**src/rtl/q3_pkg.sv**
```systemverilog
// q3_pkg: shared constants and types for the q3 function bank.
//   Q3_MASK_L1..Q3_MASK_L4 : 16-entry truth tables, bit i = f(n = i)
//   q3_idx_t               : 4-bit input index n = {x,y,z,m}
//   q3_cnt_t               : 3-bit population count 0..4
//   q3_popcount()          : ones count of an index
package q3_pkg;

  localparam logic [15:0] Q3_MASK_L1 = 16'h6996;  // odd parity
  localparam logic [15:0] Q3_MASK_L2 = 16'hE880;  // popcount >= 3
  localparam logic [15:0] Q3_MASK_L3 = 16'hF888;  // (x&y)|(z&m)
  localparam logic [15:0] Q3_MASK_L4 = 16'h28AC;  // prime index

  typedef logic [3:0] q3_idx_t;
  typedef logic [2:0] q3_cnt_t;

  function automatic q3_cnt_t q3_popcount(input q3_idx_t idx);
    q3_cnt_t cnt;
    cnt = '0;
    for (int unsigned i = 0; i < 4; i++) begin
      cnt = cnt + q3_cnt_t'(idx[i]);
    end
    return cnt;
  endfunction

endpackage

```
**src/rtl/q3_fn_lut.sv**
```systemverilog
// q3_fn_lut: combinational 16-entry lookup of one fixed Boolean function.
//   MASK  (param) : truth table, bit i = output for index i
//   i_idx (in, 4) : index n
//   o_f   (out,1) : MASK[n]
module q3_fn_lut
  import q3_pkg::*;
#(
  parameter logic [15:0] MASK = '0
) (
  input  q3_idx_t i_idx,
  output logic    o_f
);

  assign o_f = MASK[i_idx];

endmodule

```
**src/rtl/q3_fn_bank.sv**
```systemverilog
// q3_fn_bank: registered bank of the four q3 functions plus popcount/parity.
//   clk, rst_n (async, active-low)
//   in_valid, x, y, z, m : input vector n = {x,y,z,m}, qualified by in_valid
//   out_valid            : one-cycle pulse when l1..l4, s, p carry a new result
//   l1..l4               : udp_q3_41..44 of n ; s : popcount(n) ; p : = l1
//   err                  : sticky mismatch between mask lookup and gate-level
//                          evaluation; only built when Q3_XCHECK_EN is defined,
//                          otherwise tied low.
module q3_fn_bank
  import q3_pkg::*;
(
  input  logic       clk,
  input  logic       rst_n,
  input  logic       in_valid,
  input  logic       x,
  input  logic       y,
  input  logic       z,
  input  logic       m,
  output logic       out_valid,
  output logic       l1,
  output logic       l2,
  output logic       l3,
  output logic       l4,
  output logic [2:0] s,
  output logic       p,
  output logic       err
);

  q3_idx_t w_idx;
  logic    w_l1, w_l2, w_l3, w_l4;
  q3_cnt_t w_cnt;

  logic    r_valid;
  logic    r_l1, r_l2, r_l3, r_l4;
  q3_cnt_t r_s;

  assign w_idx = {x, y, z, m};
  assign w_cnt = q3_popcount(w_idx);

  q3_fn_lut #(.MASK(Q3_MASK_L1)) u_lut_l1 (.i_idx(w_idx), .o_f(w_l1));
  q3_fn_lut #(.MASK(Q3_MASK_L2)) u_lut_l2 (.i_idx(w_idx), .o_f(w_l2));
  q3_fn_lut #(.MASK(Q3_MASK_L3)) u_lut_l3 (.i_idx(w_idx), .o_f(w_l3));
  q3_fn_lut #(.MASK(Q3_MASK_L4)) u_lut_l4 (.i_idx(w_idx), .o_f(w_l4));

  // Valid is a pure pulse; result registers only load on a valid cycle so
  // they hold across idle cycles.
  always_ff @(posedge clk or negedge rst_n) begin
    if (!rst_n) begin
      r_valid <= 1'b0;
      r_l1    <= 1'b0;
      r_l2    <= 1'b0;
      r_l3    <= 1'b0;
      r_l4    <= 1'b0;
      r_s     <= '0;
    end else begin
      r_valid <= in_valid;
      if (in_valid) begin
        r_l1 <= w_l1;
        r_l2 <= w_l2;
        r_l3 <= w_l3;
        r_l4 <= w_l4;
        r_s  <= w_cnt;
      end
    end
  end

  assign out_valid = r_valid;
  assign l1        = r_l1;
  assign l2        = r_l2;
  assign l3        = r_l3;
  assign l4        = r_l4;
  assign s         = r_s;
  assign p         = r_l1;

`ifdef Q3_XCHECK_EN
  logic w_g1, w_g2, w_g3, w_g4;
  logic w_mis;
  logic r_err;

  // Independent gate-level forms of the same four functions.
  assign w_g1  = x ^ y ^ z ^ m;
  assign w_g2  = (x & y & z) | (x & y & m) | (x & z & m) | (y & z & m);
  assign w_g3  = (x & y) | (z & m);
  assign w_g4  = (~x & ~y & z) | (~x & y & m) | (~y & z & m) | (y & ~z & m);
  assign w_mis = (w_g1 ^ w_l1) | (w_g2 ^ w_l2) | (w_g3 ^ w_l3) | (w_g4 ^ w_l4);

  always_ff @(posedge clk or negedge rst_n) begin
    if (!rst_n) begin
      r_err <= 1'b0;
    end else if (in_valid && w_mis) begin
      r_err <= 1'b1;
    end
  end

  assign err = r_err;
`else
  assign err = 1'b0;
`endif

endmodule

```
**config.mk**
```make
export PLATFORM = asap7
export DESIGN_NAME = q3_fn_bank
export DESIGN_NICKNAME = d
export VERILOG_FILES = /design/src/rtl/q3_pkg.sv /design/src/rtl/q3_fn_lut.sv /design/src/rtl/q3_fn_bank.sv
export SDC_FILE = /design/constraint.sdc
export NUM_CORES = 1
export LEC_CHECK = 0
export ABC_AREA = 0
export ABC_CLOCK_PERIOD_IN_PS = 133
export CORE_AREA = 3 3 7.1 7.3
export CORNER = BC
export DETAILED_ROUTE_END_ITERATION = 16
export DIE_AREA = 0 0 10.1 10.3
export DONT_BUFFER_PORTS = 1
export GPL_ROUTABILITY_DRIVEN = 0
export PLACE_DENSITY = 0.64
export SLEW_MARGIN = 10
export SYNTH_ARGS = -nofsm -noshare
export SYNTH_HDL_FRONTEND = slang
export SYNTH_SLANG_ARGS = --single-unit
```
**constraint.sdc**
```tcl
# times in ps, capacitances in fF
create_clock -name clk -period 133 [get_ports clk]
set_input_delay 26.6 -clock clk [delete_from_list [all_inputs] [get_ports clk]]
set_output_delay 26.6 -clock clk [all_outputs]
set_load 3 [all_outputs]
```
**asap7_excerpts/config.mk**
```make
# Some lines of asap7/config.mk
# The design's config.mk overrides what is set with ?=.
export DONT_USE_CELLS          = *x1p*_ASAP7* *xp*_ASAP7*
export DONT_USE_CELLS          += SDF* ICG*
export IO_PLACER_H             ?= M4
export IO_PLACER_V             ?= M5
export PLACE_DENSITY ?= 0.60
export MIN_ROUTING_LAYER       ?= M2
export MIN_CLK_ROUTING_LAYER   ?= M4
export MAX_ROUTING_LAYER       ?= M7
```
**asap7_excerpts/tech.lef**
```lef
# Some lines of asap7/lef/asap7_tech_1x_201209.lef
LAYER M1
  TYPE ROUTING ;
  DIRECTION VERTICAL ;
  PITCH 0.036 ;
  WIDTH 0.018 ;
END M1
LAYER M2
  TYPE ROUTING ;
  DIRECTION HORIZONTAL ;
  WIDTH 0.018 ;
  PITCH 0.045 0.036 ;
END M2
LAYER M3
  TYPE ROUTING ;
  DIRECTION VERTICAL ;
  PITCH 0.036 ;
  WIDTH 0.018 ;
END M3
LAYER M4
  TYPE ROUTING ;
  DIRECTION HORIZONTAL ;
  PITCH 0.048 ;
  WIDTH 0.024 ;
END M4
LAYER M5
  TYPE ROUTING ;
  DIRECTION VERTICAL ;
  PITCH 0.048 ;
  WIDTH 0.024 ;
END M5
LAYER M6
  TYPE ROUTING ;
  DIRECTION HORIZONTAL ;
  PITCH 0.064 ;
  WIDTH 0.032 ;
END M6
LAYER M7
  TYPE ROUTING ;
  DIRECTION VERTICAL ;
  PITCH 0.064 ;
  WIDTH 0.032 ;
  TYPE ROUTING ;
  DIRECTION VERTICAL ;
END M7
# Some lines of asap7/lef/asap7sc7p5t_28_R_1x_220121a.lef
SITE asap7sc7p5t
  CLASS CORE ;
  SIZE 0.054 BY 0.270 ;
END asap7sc7p5t
```
**asap7_excerpts/setRC.tcl**
```tcl
# Some lines of asap7/setRC.tcl
# kohm/um and fF/um, for estimates until the routed wires are extracted.
set_layer_rc -layer M2 -resistance 4.62311E-02 -capacitance 1.84542E-01
set_layer_rc -layer M3 -resistance 3.63251E-02 -capacitance 1.53955E-01
set_layer_rc -layer M4 -resistance 2.03083E-02 -capacitance 1.89434E-01
set_layer_rc -layer M5 -resistance 1.93005E-02 -capacitance 1.71593E-01
set_layer_rc -layer M6 -resistance 1.18619E-02 -capacitance 1.76146E-01
set_layer_rc -layer M7 -resistance 1.25311E-02 -capacitance 1.47030E-01
set_wire_rc -signal -resistance 3.23151E-02 -capacitance 1.73323E-01
set_wire_rc -clock -resistance 5.13971E-02 -capacitance 1.44549E-01
```
**asap7_excerpts/cells.lib**
```liberty
/* An excerpt, not the whole library; the values are those that the flow read. Cells: for some kinds
   of gate, the type with the most instances after synthesis of the first run. It also covers part
   of the worst setup path after synthesis of the first run. Some of that path's arcs have their
   delay table, in full. Further tables are examples, with their first few index points only. Units
   and nominal conditions, the same in each file, are given once. Other cells, attributes and tables
   are omitted. */
/* asap7/lib/NLDM/asap7sc7p5t_INVBUF_RVT_FF_nldm_220122.lib.gz */
library (asap7sc7p5t_INVBUF_RVT_FF_nldm_211120) {
  delay_model : table_lookup;
  capacitive_load_unit (1,ff);
  leakage_power_unit : "1pW";
  time_unit : "1ps";
  voltage_unit : "1V";
  input_threshold_pct_fall : 50;
  input_threshold_pct_rise : 50;
  nom_temperature : 0;
  nom_voltage : 0.77;
  output_threshold_pct_fall : 50;
  output_threshold_pct_rise : 50;
  slew_lower_threshold_pct_fall : 10;
  slew_lower_threshold_pct_rise : 10;
  slew_upper_threshold_pct_fall : 90;
  slew_upper_threshold_pct_rise : 90;
  operating_conditions (PVT_0P77V_0C) {
    process : 1;
    temperature : 0;
    voltage : 0.77;
  }
  lu_table_template (delay_template_7x7_x1) {
    variable_1 : input_net_transition;
    variable_2 : total_output_net_capacitance;
  }
  cell (BUFx2_ASAP7_75t_R) {
    area : 0.0729;
    leakage_power () {
      value : 86.9786;
    }
    pin (Y) {
      direction : output;
      function : "A";
      timing () {
        related_pin : "A";
        timing_sense : positive_unate;
        timing_type : combinational;
        cell_rise (delay_template_7x7_x1) {
          index_1 ("5, 10, 20, 40, 80, 160, 320");
          index_2 ("1.44, 2.88, 5.76, 11.52, 23.04, 46.08, 92.16");
          values ( \
            "12.833, 15.1458, 19.2469, 27.0069, 42.2618, 72.6543, 133.354", \
            "14.375, 16.6819, 20.7855, 28.5441, 43.7948, 74.1835, 134.892", \
            "17.1077, 19.4002, 23.4934, 31.2509, 46.5124, 76.8973, 137.61", \
            "20.8177, 23.184, 27.2907, 35.1222, 50.3904, 80.7705, 141.482", \
            "25.6039, 28.1015, 32.3042, 40.0777, 55.4388, 85.8452, 146.558", \
            "31.6728, 34.398, 38.8072, 46.5747, 61.8341, 92.0182, 152.527", \
            "38.4882, 41.6179, 46.4592, 54.3858, 69.8277, 100.137, 160.306" \
          );
        }
      }
    }
    pin (A) {
      direction : input;
      capacitance : 0.577042;
    }
  }
  cell (INVx1_ASAP7_75t_R) {
    area : 0.04374;
    leakage_power () {
      value : 32.6162;
    }
    pin (Y) {
      direction : output;
      function : "!A";
      timing () {
        related_pin : "A";
        timing_sense : negative_unate;
        timing_type : combinational;
        cell_rise (delay_template_7x7_x1) {
          index_1 ("5, 10, 20, 40, 80, 160, 320");
          index_2 ("0.72, 1.44, 2.88, 5.76, 11.52, 23.04, 46.08");
          values ( \
            "5.14806, 7.10554, 10.9386, 18.4988, 33.611, 63.8098, 124.057", \
            "6.61307, 8.77241, 12.5882, 20.1878, 35.2695, 65.3812, 125.717", \
            "8.68634, 11.5546, 16.0743, 23.6779, 38.7117, 68.7532, 129.057", \
            "11.5826, 15.3862, 21.4407, 30.6086, 45.8807, 76.0423, 136.01", \
            "15.5679, 20.7902, 28.861, 41.2033, 59.6935, 89.9615, 149.886", \
            "21.3729, 28.3053, 39.0587, 55.8996, 80.5968, 117.616, 178.899", \
            "30.1036, 39.2435, 53.6985, 75.924, 109.691, 159.007, 233.942" \
          );
        }
      }
    }
    pin (A) {
      direction : input;
      capacitance : 0.683716;
    }
  }
}
/* asap7/lib/NLDM/asap7sc7p5t_OA_RVT_FF_nldm_211120.lib.gz */
library (asap7sc7p5t_OA_RVT_FF_nldm_211120) {
  power_lut_template (power_template_7x7_x1) {
    variable_1 : input_transition_time;
    variable_2 : total_output_net_capacitance;
  }
  cell (OA21x2_ASAP7_75t_R) {
    area : 0.10206;
    leakage_power () {
      value : 118.393;
    }
    pin (Y) {
      direction : output;
      function : "(A1 * B) + (A2 * B)";
      internal_power () {
        related_pin : "B";
        when : "(!A1 * A2)";
        rise_power (power_template_7x7_x1) {
          index_1 ("5, 10, 20");
          index_2 ("1.44, 2.88");
          values ( \
            "0.2211, 0.231332", \
            "0.215092, 0.224645", \
            "0.210249, 0.217085" \
          );
        }
      }
    }
    pin (A1) {
      direction : input;
      capacitance : 0.618357;
    }
    pin (A2) {
      direction : input;
      capacitance : 0.64849;
    }
    pin (B) {
      direction : input;
      capacitance : 0.636321;
    }
  }
}
/* asap7/lib/NLDM/asap7sc7p5t_SEQ_RVT_FF_nldm_220123.lib */
library (asap7sc7p5t_SEQ_RVT_FF_nldm_220123) {
  lu_table_template (delay_template_7x7) {
    variable_1 : input_net_transition;
    variable_2 : total_output_net_capacitance;
  }
  power_lut_template (passive_power_template_7x1) {
    variable_1 : input_transition_time;
  }
  cell (DFFASRHQNx1_ASAP7_75t_R) {
    area : 0.37908;
    leakage_power () {
      value : 190.671;
    }
    pin (QN) {
      direction : output;
      function : "IQN";
      timing () {
        related_pin : "CLK";
        timing_sense : non_unate;
        timing_type : rising_edge;
        cell_fall (delay_template_7x7) {
          index_1 ("5, 10, 20, 40, 80, 160, 320");
          index_2 ("0.72, 1.44, 2.88, 5.76, 11.52, 23.04, 46.08");
          values ( \
            "36.5224, 40.4407, 46.7566, 56.3899, 71.9257, 99.6584, 153.253", \
            "38.0546, 41.9779, 48.2945, 57.9249, 73.4601, 101.169, 154.744", \
            "40.8568, 44.7739, 51.0991, 60.73, 76.2625, 103.966, 157.508", \
            "45.0069, 48.9207, 55.2367, 64.8754, 80.4174, 108.155, 161.747", \
            "50.5199, 54.4289, 60.7485, 70.3828, 85.9414, 113.695, 167.257", \
            "57.7569, 61.6462, 67.9493, 77.5765, 93.1119, 120.851, 174.49", \
            "66.8251, 70.6945, 76.9778, 86.5942, 102.135, 129.85, 183.41" \
          );
        }
      }
    }
    pin (CLK) {
      direction : input;
      capacitance : 0.503152;
      internal_power () {
        when : "(!D * !RESETN * !SETN * !QN)";
        rise_power (passive_power_template_7x1) {
          index_1 ("5, 10, 20");
          values ( \
            "0.3345, 0.32966, 0.324972" \
          );
        }
      }
    }
    pin (D) {
      direction : input;
      capacitance : 0.623429;
    }
    pin (RESETN) {
      direction : input;
      capacitance : 0.802909;
    }
    pin (SETN) {
      direction : input;
      capacitance : 1.16446;
    }
    ff (IQN,IQNN) {
      clear : "!SETN";
      clocked_on : "CLK";
      next_state : "!D";
      preset : "!RESETN";
    }
  }
}
```
# Cells and area after synthesis of the first run, for the excerpt's cell types
# synth_cells_by_type
lib_cell	n	area_um2
INVx1	11	0.481
DFFASRHQNx1	7	2.654
OA21x2	5	0.510
BUFx2	3	0.219
other types (18)	21	2.464
total	47	6.328

# Slew, load and delay along the worst setup path after synthesis of the first run
# Ideal clock, no wire load.
# synth_launch
path_kind	flip-flop to output port
launch_clock_arrival_ps	0.0
# synth_arcs
lib_cell	arc	edges	in_slew_ps	output_load_fF	cell_delay_ps
DFFASRHQNx1	CLK -> QN	rise -> fall	0.0	1.73	40.2
INVx1	A -> Y	fall -> rise	20.6	4.15	19.6
BUFx2	A -> Y	rise -> rise	28.4	3.00	21.2
# synth_capture
t_arrival_ps	81.0
required_time_ps	106.4
slack_ps	25.4

==> results of run 1 <==
-- worst max path at each step --
stage	startpoint	to	cells after the start	slack (ps)
detailed placement	s[0]$_DFFE_PN0P_	p	1	30
global route	s[0]$_DFFE_PN0P_	s[0]	1	4
floorplan	s[0]$_DFFE_PN0P_	p	2	25
global placement	s[0]$_DFFE_PN0P_	l1	1	31
finish	s[0]$_DFFE_PN0P_	p	1	9
CTS	s[0]$_DFFE_PN0P_	p	1	8
-- power groups by stage --
stage	Combinational, mW	Clock, mW	Sequential (mW)
global placement	0.0508	0	0.0785
finish	0.0537	0.0681	0.0779
CTS	0.0549	0.0690	0.0780
global route	0.0570	0.0724	0.0784
detailed placement	0.0510	0	0.0788
floorplan	0.0575	0	0.0783
-- cells by family after synthesis --
group	after synthesis
buf+inv	16
compound gates	11
simple gates	7
flops	7
xor+xnor	3
other cells	2
fa+ha+maj	1
-- state kept, by name, indices dropped and copies added, names as in the netlist --
name,count
s,3
out_valid,1
l3,1
l2,1
l4,1
-- through the flow --
stage	cells	utilization [%]	power, mW	hold slack, ps
floorplan	53	-	0.136	9.70
global placement	78	42.8	0.129	9.99
detailed placement	78	42.8	0.130	9.98
CTS	85	46.0	0.202	1.46
global route	85	46.0	0.208	0.964
finish	85	46.0	0.200	1.78
-- layer usage --
| metal | vias up | track usage (%) | wire length [µm] |
|---|---|---|---|
| M7 | - | 0 | 0 |
| M6 | 0 | 0 | 0 |
| M5 | 0 | 1.25 | 6 |
| M4 | 10 | 1.73 | 27 |
| M3 | 29 | 2.58 | 51 |
| M2 | 200 | 2.69 | 43 |
| M1 | 149 | - | - |
-- cells in the mapped netlist --
| master | number | area, µm² |
|---|---|---|
| AND2x2 | 1 | 0.0875 |
| AND4x2 | 1 | 0.117 |
| AO21x1 | 1 | 0.0875 |
| AO221x2 | 2 | 0.321 |
| AO31x2 | 1 | 0.233 |
| AO32x1 | 1 | 0.117 |
| BUFx2 | 3 | 0.219 |
| BUFx3 | 1 | 0.0875 |
| BUFx6f | 1 | 0.146 |
| DFFASRHQNx1 | 7 | 2.65 |
| INVx1 | 11 | 0.481 |
| MAJx2 | 1 | 0.131 |
| NAND2x1 | 1 | 0.0875 |
| NOR2x1 | 2 | 0.175 |
| OA21x2 | 5 | 0.510 |
| OAI21x1 | 1 | 0.117 |
| OR2x2 | 2 | 0.175 |
| TIEHIx1 | 1 | 0.0437 |
| TIELOx1 | 1 | 0.0437 |
| XNOR2x1 | 1 | 0.175 |
| XNOR2x2 | 1 | 0.160 |
| XOR2x2 | 1 | 0.160 |
-- cell type report --
type,instances,area (µm²),area share [%]
multi-input combinational,22,2.65,35.2
tie,8,0.350,4.64
tap,30,0.875,11.6
clock buffer,4,0.292,3.87
sequential,7,2.65,35.2
inverter,11,0.496,6.58
timing repair buffer,3,0.219,2.90
-- timing repair --
| item | in CTS | in global routing |
|---|---|---|
| endpoints found under the setup margin | 3 | 0 |
| resized for setup | 1 | 0 |
| hold buffers | 3 | 0 |
| hold endpoints to repair | 9 | 0 |
==> reports/metrics.yaml, run 1 <==
run_status:
  outcome: "finished, final reports clean"
die:
  die_h_um: 10.3
  start_util_pct: 38.6
  die_w_um: 10.1
  num_rows: 15
  core_um2: 16.4
  die_area_um2: 104
  ios: 17
min_path:
  hold_path_depth: 1
  hold_class: "in -> reg"
  whs_endpoint: "s[2]$_DFFE_PN0P_"
  hp-start: "in_valid"
final_layout:
  layout-drive-gt1-share_pct: 41.8
  final_cell_mix: "INVx1 (10), BUFx2 (7), DFFASRHQNx1 (7), TIEHIx1 (7), OA21x2 (5)"
  fillers: 91
  final_area_um2: 7.54
  layout_commonest_cell: "INVx1"
  area_delta_synth_final_pct: 19.1
  diodes: 0
  nNetsFinal: 63
timing:
  finalCritPeriodShare_pct: 93.0
  setup_ws_ps: 9.27
  drv_slew: 0
  fin_skew_ps: 0
  period_minus_slack_ps: 124
  hold_viol_final: 0
  rsz0062_at_grt: "false"
  setup_tns_ps: 0
  slew_headroom_pct: 89.3
  tightest_slew_ps: 34.1
  finalSetupViolations: 0
  fmax_mhz: 8080
logic_synthesis:
  synth-simple-area-share_pct: 10.1
  synth_xor_area_share_pct: 7.83
  ys_types: 22
  syn_inst: 47
  ys_ff_latch: 7
  ys_seq_area_share_pct: 41.9
  synth_adder_area_share_pct: 2.07
  synth_area_um2: 6.33
  synth_warnings: 1
  synth-compound-area-share_pct: 21.9
  synth_comb_area_leader: "compound AO/OA/AOI/OAI gates"
  syn_avg_cell_area_um2: 0.135
pwr:
  pwr-share-seq_pct: 39.0
  powerDensity_nw_per_um2: 26500
  switchingPower_uw: 63.2
  power_frac_clock_pct: 34.1
  p_int_uw: 137
  swShare_pct: 31.6
  total_leakage_power_nw: 3.19
  pwr-share-comb_pct: 26.9
  max-vdd-ir-drop_v: 0.00538
worst_setup_path:
  critPathKind: "reg -> out"
  critPathSlowestCell: "DFFASRHQNx1"
  crit_family: "flip-flops"
  crit_path_max_fanout: 3
  crit_chain: "INVx2"
  cp-end-kind: "output pin"
  r2r_cells: 2
  start_kind: "flop"
  rr_startpoint: "s[0]$_DFFE_PN0P_"
  r2r-end: "s[0]$_DFFE_PN0P_"
  r2r_setup_slack_ps: 43
  cpPeakStageDelay_ps: 47
  crit_buf_inv: 1
  crit_arrival_ps: 97
  crit_required_ps: 106
global_routing:
  grt_first_pass_wirelength_um: 202
  grt_max_degree: 9
  grt_pass1_vias: 390
  grtUsageTotal_pct: 1.63
  grt_overflow_total: 0
placement:
  preCtsSetupSlack_ps: 29.8
  numPortBuffers: 0
  postPlaceCellArea_um2: 7.01
  dpl.hpwl_um: 108
detailed_routing:
  drt-initial-drc-count: 29
  wl_um: 129
  antenna_left: 0
  drc: 0
  routed_via_density: 4.56
  wire_per_inst_um: 1.52
  vias: 388
  dr.pass1.iters: 4
clock_network:
  clockRootBuffer: "BUFx2"
  cts_made_buffers: 3
  ctsHtreeMaxLevel: 1
  cts_tree: "done"
  path_clk_slew_ps: 11
  cts_buffer_depth: 2
  clock_sinks: 7
  cts_setup_buffers: 0
  insertion_delay_ps: 27
flow_run:
  max_cap_violations: 0
Note: power is estimated with default switching activity, not from simulation.
==> run 2, diff against run 1 <==
Settings changed: CELL_PAD_IN_SITES_DETAIL_PLACEMENT set to 0, CELL_PAD_IN_SITES_GLOBAL_PLACEMENT set to 1, CORE_AREA 3 3 7.1 7.3 to unset, CORE_MARGIN set to 3, CORE_UTILIZATION set to 40, DIE_AREA 0 0 10.1 10.3 to unset, PLACE_DENSITY 0.64 to 0.78, SYNTH_HIERARCHICAL set to 1, SYNTH_MINIMUM_KEEP_SIZE set to 0.
==> run 2 against run 1 <==
Compared with the run above:
- clock skew unchanged
- flip-flop and latch count up 1
- critical path depth unchanged
- setup slack better by 6.3 ps
- critical endpoint unchanged
==> reports/metrics.yaml, run 2 <==
run_status:
  outcome: "finished, final reports clean"
detailed_routing:
  vias: 417  # +7.5%
  wl_um: 136  # +5.4%
  drt-initial-drc-count: 21  # -28%
  antenna_left: 0  # unchanged
  drc: 0  # unchanged
  wire_per_inst_um: 1.51  # -0.43%
  routed_via_density: 4.63  # +1.5%
  dr.pass1.iters: 4  # unchanged
logic_synthesis:
  syn_inst: 51  # +8.5%
  yosys.cell_count.top_type: "INVx1"
  synth.area.top_cells: "DFFASRHQNx1 (43%), AND2x2 (6.1%), AO21x1 (6.1%)"
  synth_common_cells: "INVx1 (9), DFFASRHQNx1 (8), AND2x2 (5), AO21x1 (5)"
  yosys.area.top_type: "DFFASRHQNx1"
  synth_ff_type: "DFFASRHQNx1"
  synth_warnings: 36  # +35
  synth_top_area_share_pct: 42.5  # +0.60 points
  ys_async_sr_fraction_pct: 100  # unchanged
  ys_seq_area_share_pct: 42.5  # +0.60 points
  ys_ff_latch: 8  # +1
  synth_area_um2: 7.13  # +13%
  syn_avg_cell_area_um2: 0.140  # +3.8%
  ys_types: 23  # +4.5%
placement:
  dpl.hpwl_um: 114  # +5.2%
  numPortBuffers: 0  # unchanged
  place_inst: 84  # +7.7%
  postPlaceCellArea_um2: 8.05  # +15%
clock_network:
  insertion_delay_ps: 27  # about the same
  cts_buffer_depth: 2  # unchanged
  path_clk_slew_ps: 11  # about the same
  clock_sinks: 8  # +1
  cts_made_buffers: 3  # unchanged
  cts_tree: "done"
  ctsHtreeMaxLevel: 1  # unchanged
  clockRootBuffer: "BUFx2"
pwr:
  switchingPower_uw: 71.2  # +13%
  pwr-share-comb_pct: 31.9  # +5.0 points
  power_uw: 220  # +10%
  pwr-share-seq_pct: 41.3  # +2.3 points
  p_int_uw: 149  # +8.9%
  swShare_pct: 32.4  # +0.75 points
  total_leakage_power_nw: 3.88  # +22%
  max-vdd-ir-drop_v: 0.00426  # -21%
  powerDensity_nw_per_um2: 25900  # -2.2%
  power_frac_clock_pct: 26.9  # -7.2 points
die:
  start_util_pct: 45.4  # +6.8 points
  die_w_um: 10.2  # +1.2%
  die_area_um2: 104  # +0.42%
  die_h_um: 10.2  # -0.77%
  ios: 17  # unchanged
  core_um2: 15.7  # -4.2%
  num_rows: 14  # -1
final_layout:
  area_delta_synth_final_pct: 19.0  # about the same
  layout_commonest_cell: "INVx1"
  fillers: 94  # +3.3%
  largest_reg_flops: 3  # unchanged
  final_cell_mix: "INVx1 (9), DFFASRHQNx1 (8), TIEHIx1 (8), BUFx2 (6)"
  final_area_um2: 8.49  # +13%
  multi_input_area_um2: 3.22  # +21%
  layout-drive-gt1-share_pct: 32.3  # -9.6 points
  layout.cells.non_filler: 90  # +5.9%
  diodes: 0  # unchanged
  nNetsFinal: 72  # +14%
  seqCellArea_um2: 3.03  # +14%
timing:
  fin_skew_ps: 0  # unchanged
  drv_slew: 0  # unchanged
  rsz0062_at_grt: "false"
  finalSetupViolations: 0  # unchanged
  fmax_mhz: 8510  # +5.3%
  period_minus_slack_ps: 117  # -6.26 ps
  slew_headroom_pct: 85.5  # -3.8 points
  setup_tns_ps: 0  # unchanged
  tightest_slew_ps: 46.5  # +12.3 ps
  hold_viol_final: 0  # unchanged
  finalCritPeriodShare_pct: 88.3  # -4.7 points
worst_setup_path:
  crit_required_ps: 106  # about the same
  critPathSlowestCell: "DFFASRHQNx1"
  cpPeakStageDelay_ps: 38  # -9 ps
  start_kind: "flop"
  crit_arrival_ps: 91  # -6 ps
  crit_chain: "INVx1"
  crit_family: "flip-flops"
  cp-end-kind: "output pin"
  r2r-end: "l1$_DFFE_PN0P_"
  crit_buf_inv: 1  # unchanged
  rr_startpoint: "l1$_DFFE_PN0P_"
  r2r_cells: 2  # unchanged
  crit_path_max_fanout: 3  # unchanged
  critPathKind: "reg -> out"
  r2r_setup_slack_ps: 40  # -3 ps
min_path:
  hold_class: "in -> reg"
  whs_endpoint: "out_valid$_DFF_PN0_"
  hp-start: "in_valid"
  hold_path_depth: 1  # unchanged
flow_run:
  max_cap_violations: 0  # unchanged
global_routing:
  grtUsageTotal_pct: 1.63  # -0.0075 points
  grt_overflow_total: 0  # unchanged
  grt_first_pass_wirelength_um: 196  # -3.0%
  grt_pass1_vias: 397  # +1.8%
  grt_max_degree: 11  # +2
[run 2: cell count changes after synthesis, moves of 2 or more]
cell / before / now
OA21x2: 5 / 0
AO221x2: 2 / 0
OA211x2: 0 / 2
AO21x1: 1 / 5
AND2x2: 1 / 5
INVx1: 11 / 9
[run 2: worst max path at each step]
stage,cells after the start,slack (ps),start,end
2_1_floorplan,3,-12,z,s[1]$_DFFE_PN0P_
3_3_place_gp,4,3,z,s[0]$_DFFE_PN0P_
3_5_place_dp,4,3,z,s[0]$_DFFE_PN0P_
4_1_cts,1,14,l1$_DFFE_PN0P_,p
5_1_grt,1,11,l1$_DFFE_PN0P_,p
6_report,1,16,l1$_DFFE_PN0P_,p
[run 2: repair_timing]
action,in CTS,in global routing
resized for setup,0,0
endpoints found under the hold margin,10,0
setup buffers,0,0
hold buffers,3,0
[run 2: worst reg2reg max path, stage delays in order (launching register included)]
cell and delay, ps:
DFFASRHQNx1 38, INVx1 25, AO21x1 17
[run 2: area by class of cell]
type	instances	area share, %
sequential	8	35.7
timing repair buffer	4	3.61
inverter	10	5.84
multi-input combinational	28	38.0
clock buffer	3	2.58
tap	28	9.62
tie	9	4.64
[run 2: logic make-up after synthesis]
group / share of synthesized area, %
DFF: 42.5
xor gates and xnor gates: 9.61
other: 1.23
buffers and inverters: 11.0
AOI/OAI and AO/OA: 16.2
adders and majority gates: 4.70
and+or+nand+nor: 14.7
[run 2: power by group through the flow]
stage	combinational [mW]	clock, mW	sequential (mW)
after floorplan	0.0669	0	0.0918
after CTS	0.0718	0.0602	0.0909
after global placement	0.0673	0	0.0923
final	0.0701	0.0591	0.0908
after detailed placement	0.0679	0	0.0923
after global routing	0.0749	0.0627	0.0913
[run 2: stage by stage]
stage	hold slack, ps	setup WS [ps]	utilization [%]
finish	1.05	15.5	54.0
global route	0.759	11.1	54.0
CTS	1.07	13.9	54.0
detailed placement	10.0	2.53	51.2
global placement	10.0	3.35	51.2
floorplan	9.70	-11.8	-
[run 2: per-layer routing]
layer	vias to the layer above	track usage, %	routed length (µm)
M7	-	0	0
M6	0	0	0
M5	0	1.47	12
M4	9	1.58	29
M3	32	2.39	48
M2	214	2.81	45
M1	162	-	-
==> run 3, diff against run 2 <==
Settings changed: CTS_BUF_LIST set to BUFx8_ASAP7_75t_R, GPL_TIMING_DRIVEN set to 0, SLEW_MARGIN 10 to 20.
==> run 3 against run 2 <==
Compared with the run above:
- final area is 7.9% higher
- highest routed layer unchanged
- sequential power is 1% higher
- non-clock buffer count is 3 higher
- global-route usage is 0.18 points higher
- die area stayed put
- worst hold slack better by 3.5 ps
- via count is 0.96% higher
==> reports/metrics.yaml, run 3 (same netlist as run 2, synthesis figures left out) <==
final_layout:
  layout-drive-gt1-share_pct: 36.9  # +4.7 points
  diodes: 0  # unchanged
  final_cell_mix: "INVx1 (8), DFFASRHQNx1 (8), TIEHIx1 (8)"
  area_delta_synth_final_pct: 28.4
  fillers: 97  # +3.2%
  largest_reg_flops: 3  # unchanged
  nNetsFinal: 75  # +4.2%
worst_setup_path:
  start_kind: "flop"
  crit_required_ps: 106  # about the same
  critPathSlowestCell: "DFFASRHQNx1"
  critPathKind: "reg -> out"
  crit_chain: "INVx2, BUFx6f"
  crit_path_max_fanout: 3  # unchanged
  cpPeakStageDelay_ps: 41  # +2 ps
  cp-end-kind: "output pin"
  r2r_setup_slack_ps: 41  # about the same
  crit_arrival_ps: 103  # +12 ps
timing:
  period_minus_slack_ps: 130  # +12.1 ps
  setup_ws_ps: 3.47  # -12.1 ps
  tightest_slew_ps: 65.6  # +19.1 ps
  rsz0062_at_grt: "false"
  holdWs_ps: 4.54  # +3.49 ps
  finalSetupViolations: 0  # unchanged
  fin_skew_ps: 0  # unchanged
  drv_slew: 0  # unchanged
  finalCritPeriodShare_pct: 97.4  # +9.1 points
  fmax_mhz: 7720  # -9.3%
  slew_headroom_pct: 79.5  # -6.0 points
  setup_tns_ps: 0  # unchanged
  hold_viol_final: 0  # unchanged
min_path:
  hold_class: "in -> reg"
clock_network:
  cts_setup_buffers: 0  # unchanged
  insertion_delay_ps: 31  # +5 ps
  cts_buffer_depth: 2  # unchanged
  cts_made_buffers: 3  # unchanged
  clock_sinks: 8  # unchanged
  clockRootBuffer: "BUFx8"
  ctsHtreeMaxLevel: 1  # unchanged
  path_clk_slew_ps: 7  # -4 ps
  cts_tree: "done"
global_routing:
  grt_first_pass_wirelength_um: 216  # +10%
  grt_pass1_vias: 416  # +4.8%
  grt_max_degree: 11  # unchanged
  grtUsageTotal_pct: 1.81  # +0.18 points
  grt_overflow_total: 0  # unchanged
die:
  start_util_pct: 45.4  # unchanged
  die_h_um: 10.2  # unchanged
  ios: 17  # unchanged
  die_w_um: 10.2  # unchanged
  die_area_um2: 104  # unchanged
  core_um2: 15.7  # unchanged
  num_rows: 14  # unchanged
pwr:
  max-vdd-ir-drop_v: 0.00710  # +67%
  power_uw: 304  # +38%
  total_leakage_power_nw: 4.53  # +17%
  powerDensity_nw_per_um2: 33200  # +28%
detailed_routing:
  drt-initial-drc-count: 21  # unchanged
  drc: 0  # unchanged
  wire_per_inst_um: 1.48  # -1.8%
  dr.pass1.iters: 2  # -2
  vias: 421  # +0.96%
  wl_um: 138  # +1.5%
  antenna_left: 0  # unchanged
  routed_via_density: 4.53  # -2.3%
placement:
  numPortBuffers: 0  # unchanged
  preCtsSetupSlack_ps: -22.6  # -25.1 ps
  dpl.hpwl_um: 117  # +2.5%
run_status:
  outcome: "finished, final reports clean"
flow_run:
  max_cap_violations: 0  # unchanged
## run 3: final timing paths
check | cells past startpoint | endpoint | start
min in group asynchronous | 2 | s[2]$_DFFE_PN0P_ | rst_n
worst max register to register | 2 | s[1]$_DFFE_PN0P_ | s[1]$_DFFE_PN0P_
worst max-delay path | 2 | p | l1$_DFFE_PN0P_
worst min register to register | 1 | s[2]$_DFFE_PN0P_ | s[2]$_DFFE_PN0P_
worst min-delay path | 2 | s[2]$_DFFE_PN0P_ | in_valid
max in group asynchronous | 2 | l1$_DFFE_PN0P_ | rst_n
## run 3: timing repair
item / 4_1_cts / 5_1_grt
gates resized for setup: 2 / 1
pin swaps: 0 / 0
hold endpoints to repair: 9 / 0
setup endpoints to repair: 1 / 1
hold buffers: 4 / 0
## run 3: through the flow
stage / std cells / cell area (µm²) / util, %
after detailed placement: 86 / 8.25 / 52.5
after floorplan: 58 / 7.44 / -
after global placement: 86 / 8.25 / 52.5
final: 93 / 9.16 / 58.3
after CTS: 93 / 9.10 / 57.9
after global routing: 93 / 9.16 / 58.3
## run 3: worst max-delay path, delay by kind of cell (launching register included)
family	cells	cell delay [ps]
flops	1	41
buf+inv	2	30
## run 3: area by class of cell
class	count	area, µm²	share of cell area (%)
Buffer	3	0.365	3.98
Clock buffer	3	0.525	5.73
Inverter	10	0.510	5.57
Multi-Input combinational cell	28	3.22	35.2
Sequential cell	8	3.03	33.1
Tap cell	28	0.816	8.92
Tie cell	9	0.394	4.30
Timing Repair Buffer	4	0.292	3.18
## run 3: where the power goes
group	internal (mW)	switching [mW]
Sequential	0.0864	0.00535
Clock	0.102	0.0326
Combinational	0.0377	0.0404
Total	0.226	0.0784
## run 3: layer usage
layer  track usage, %  wire length (µm)
M7                  0                 0
M6                  0                 0
M5               1.67                14
M4               1.54                24
M3               2.90                55
M2               3.01                43
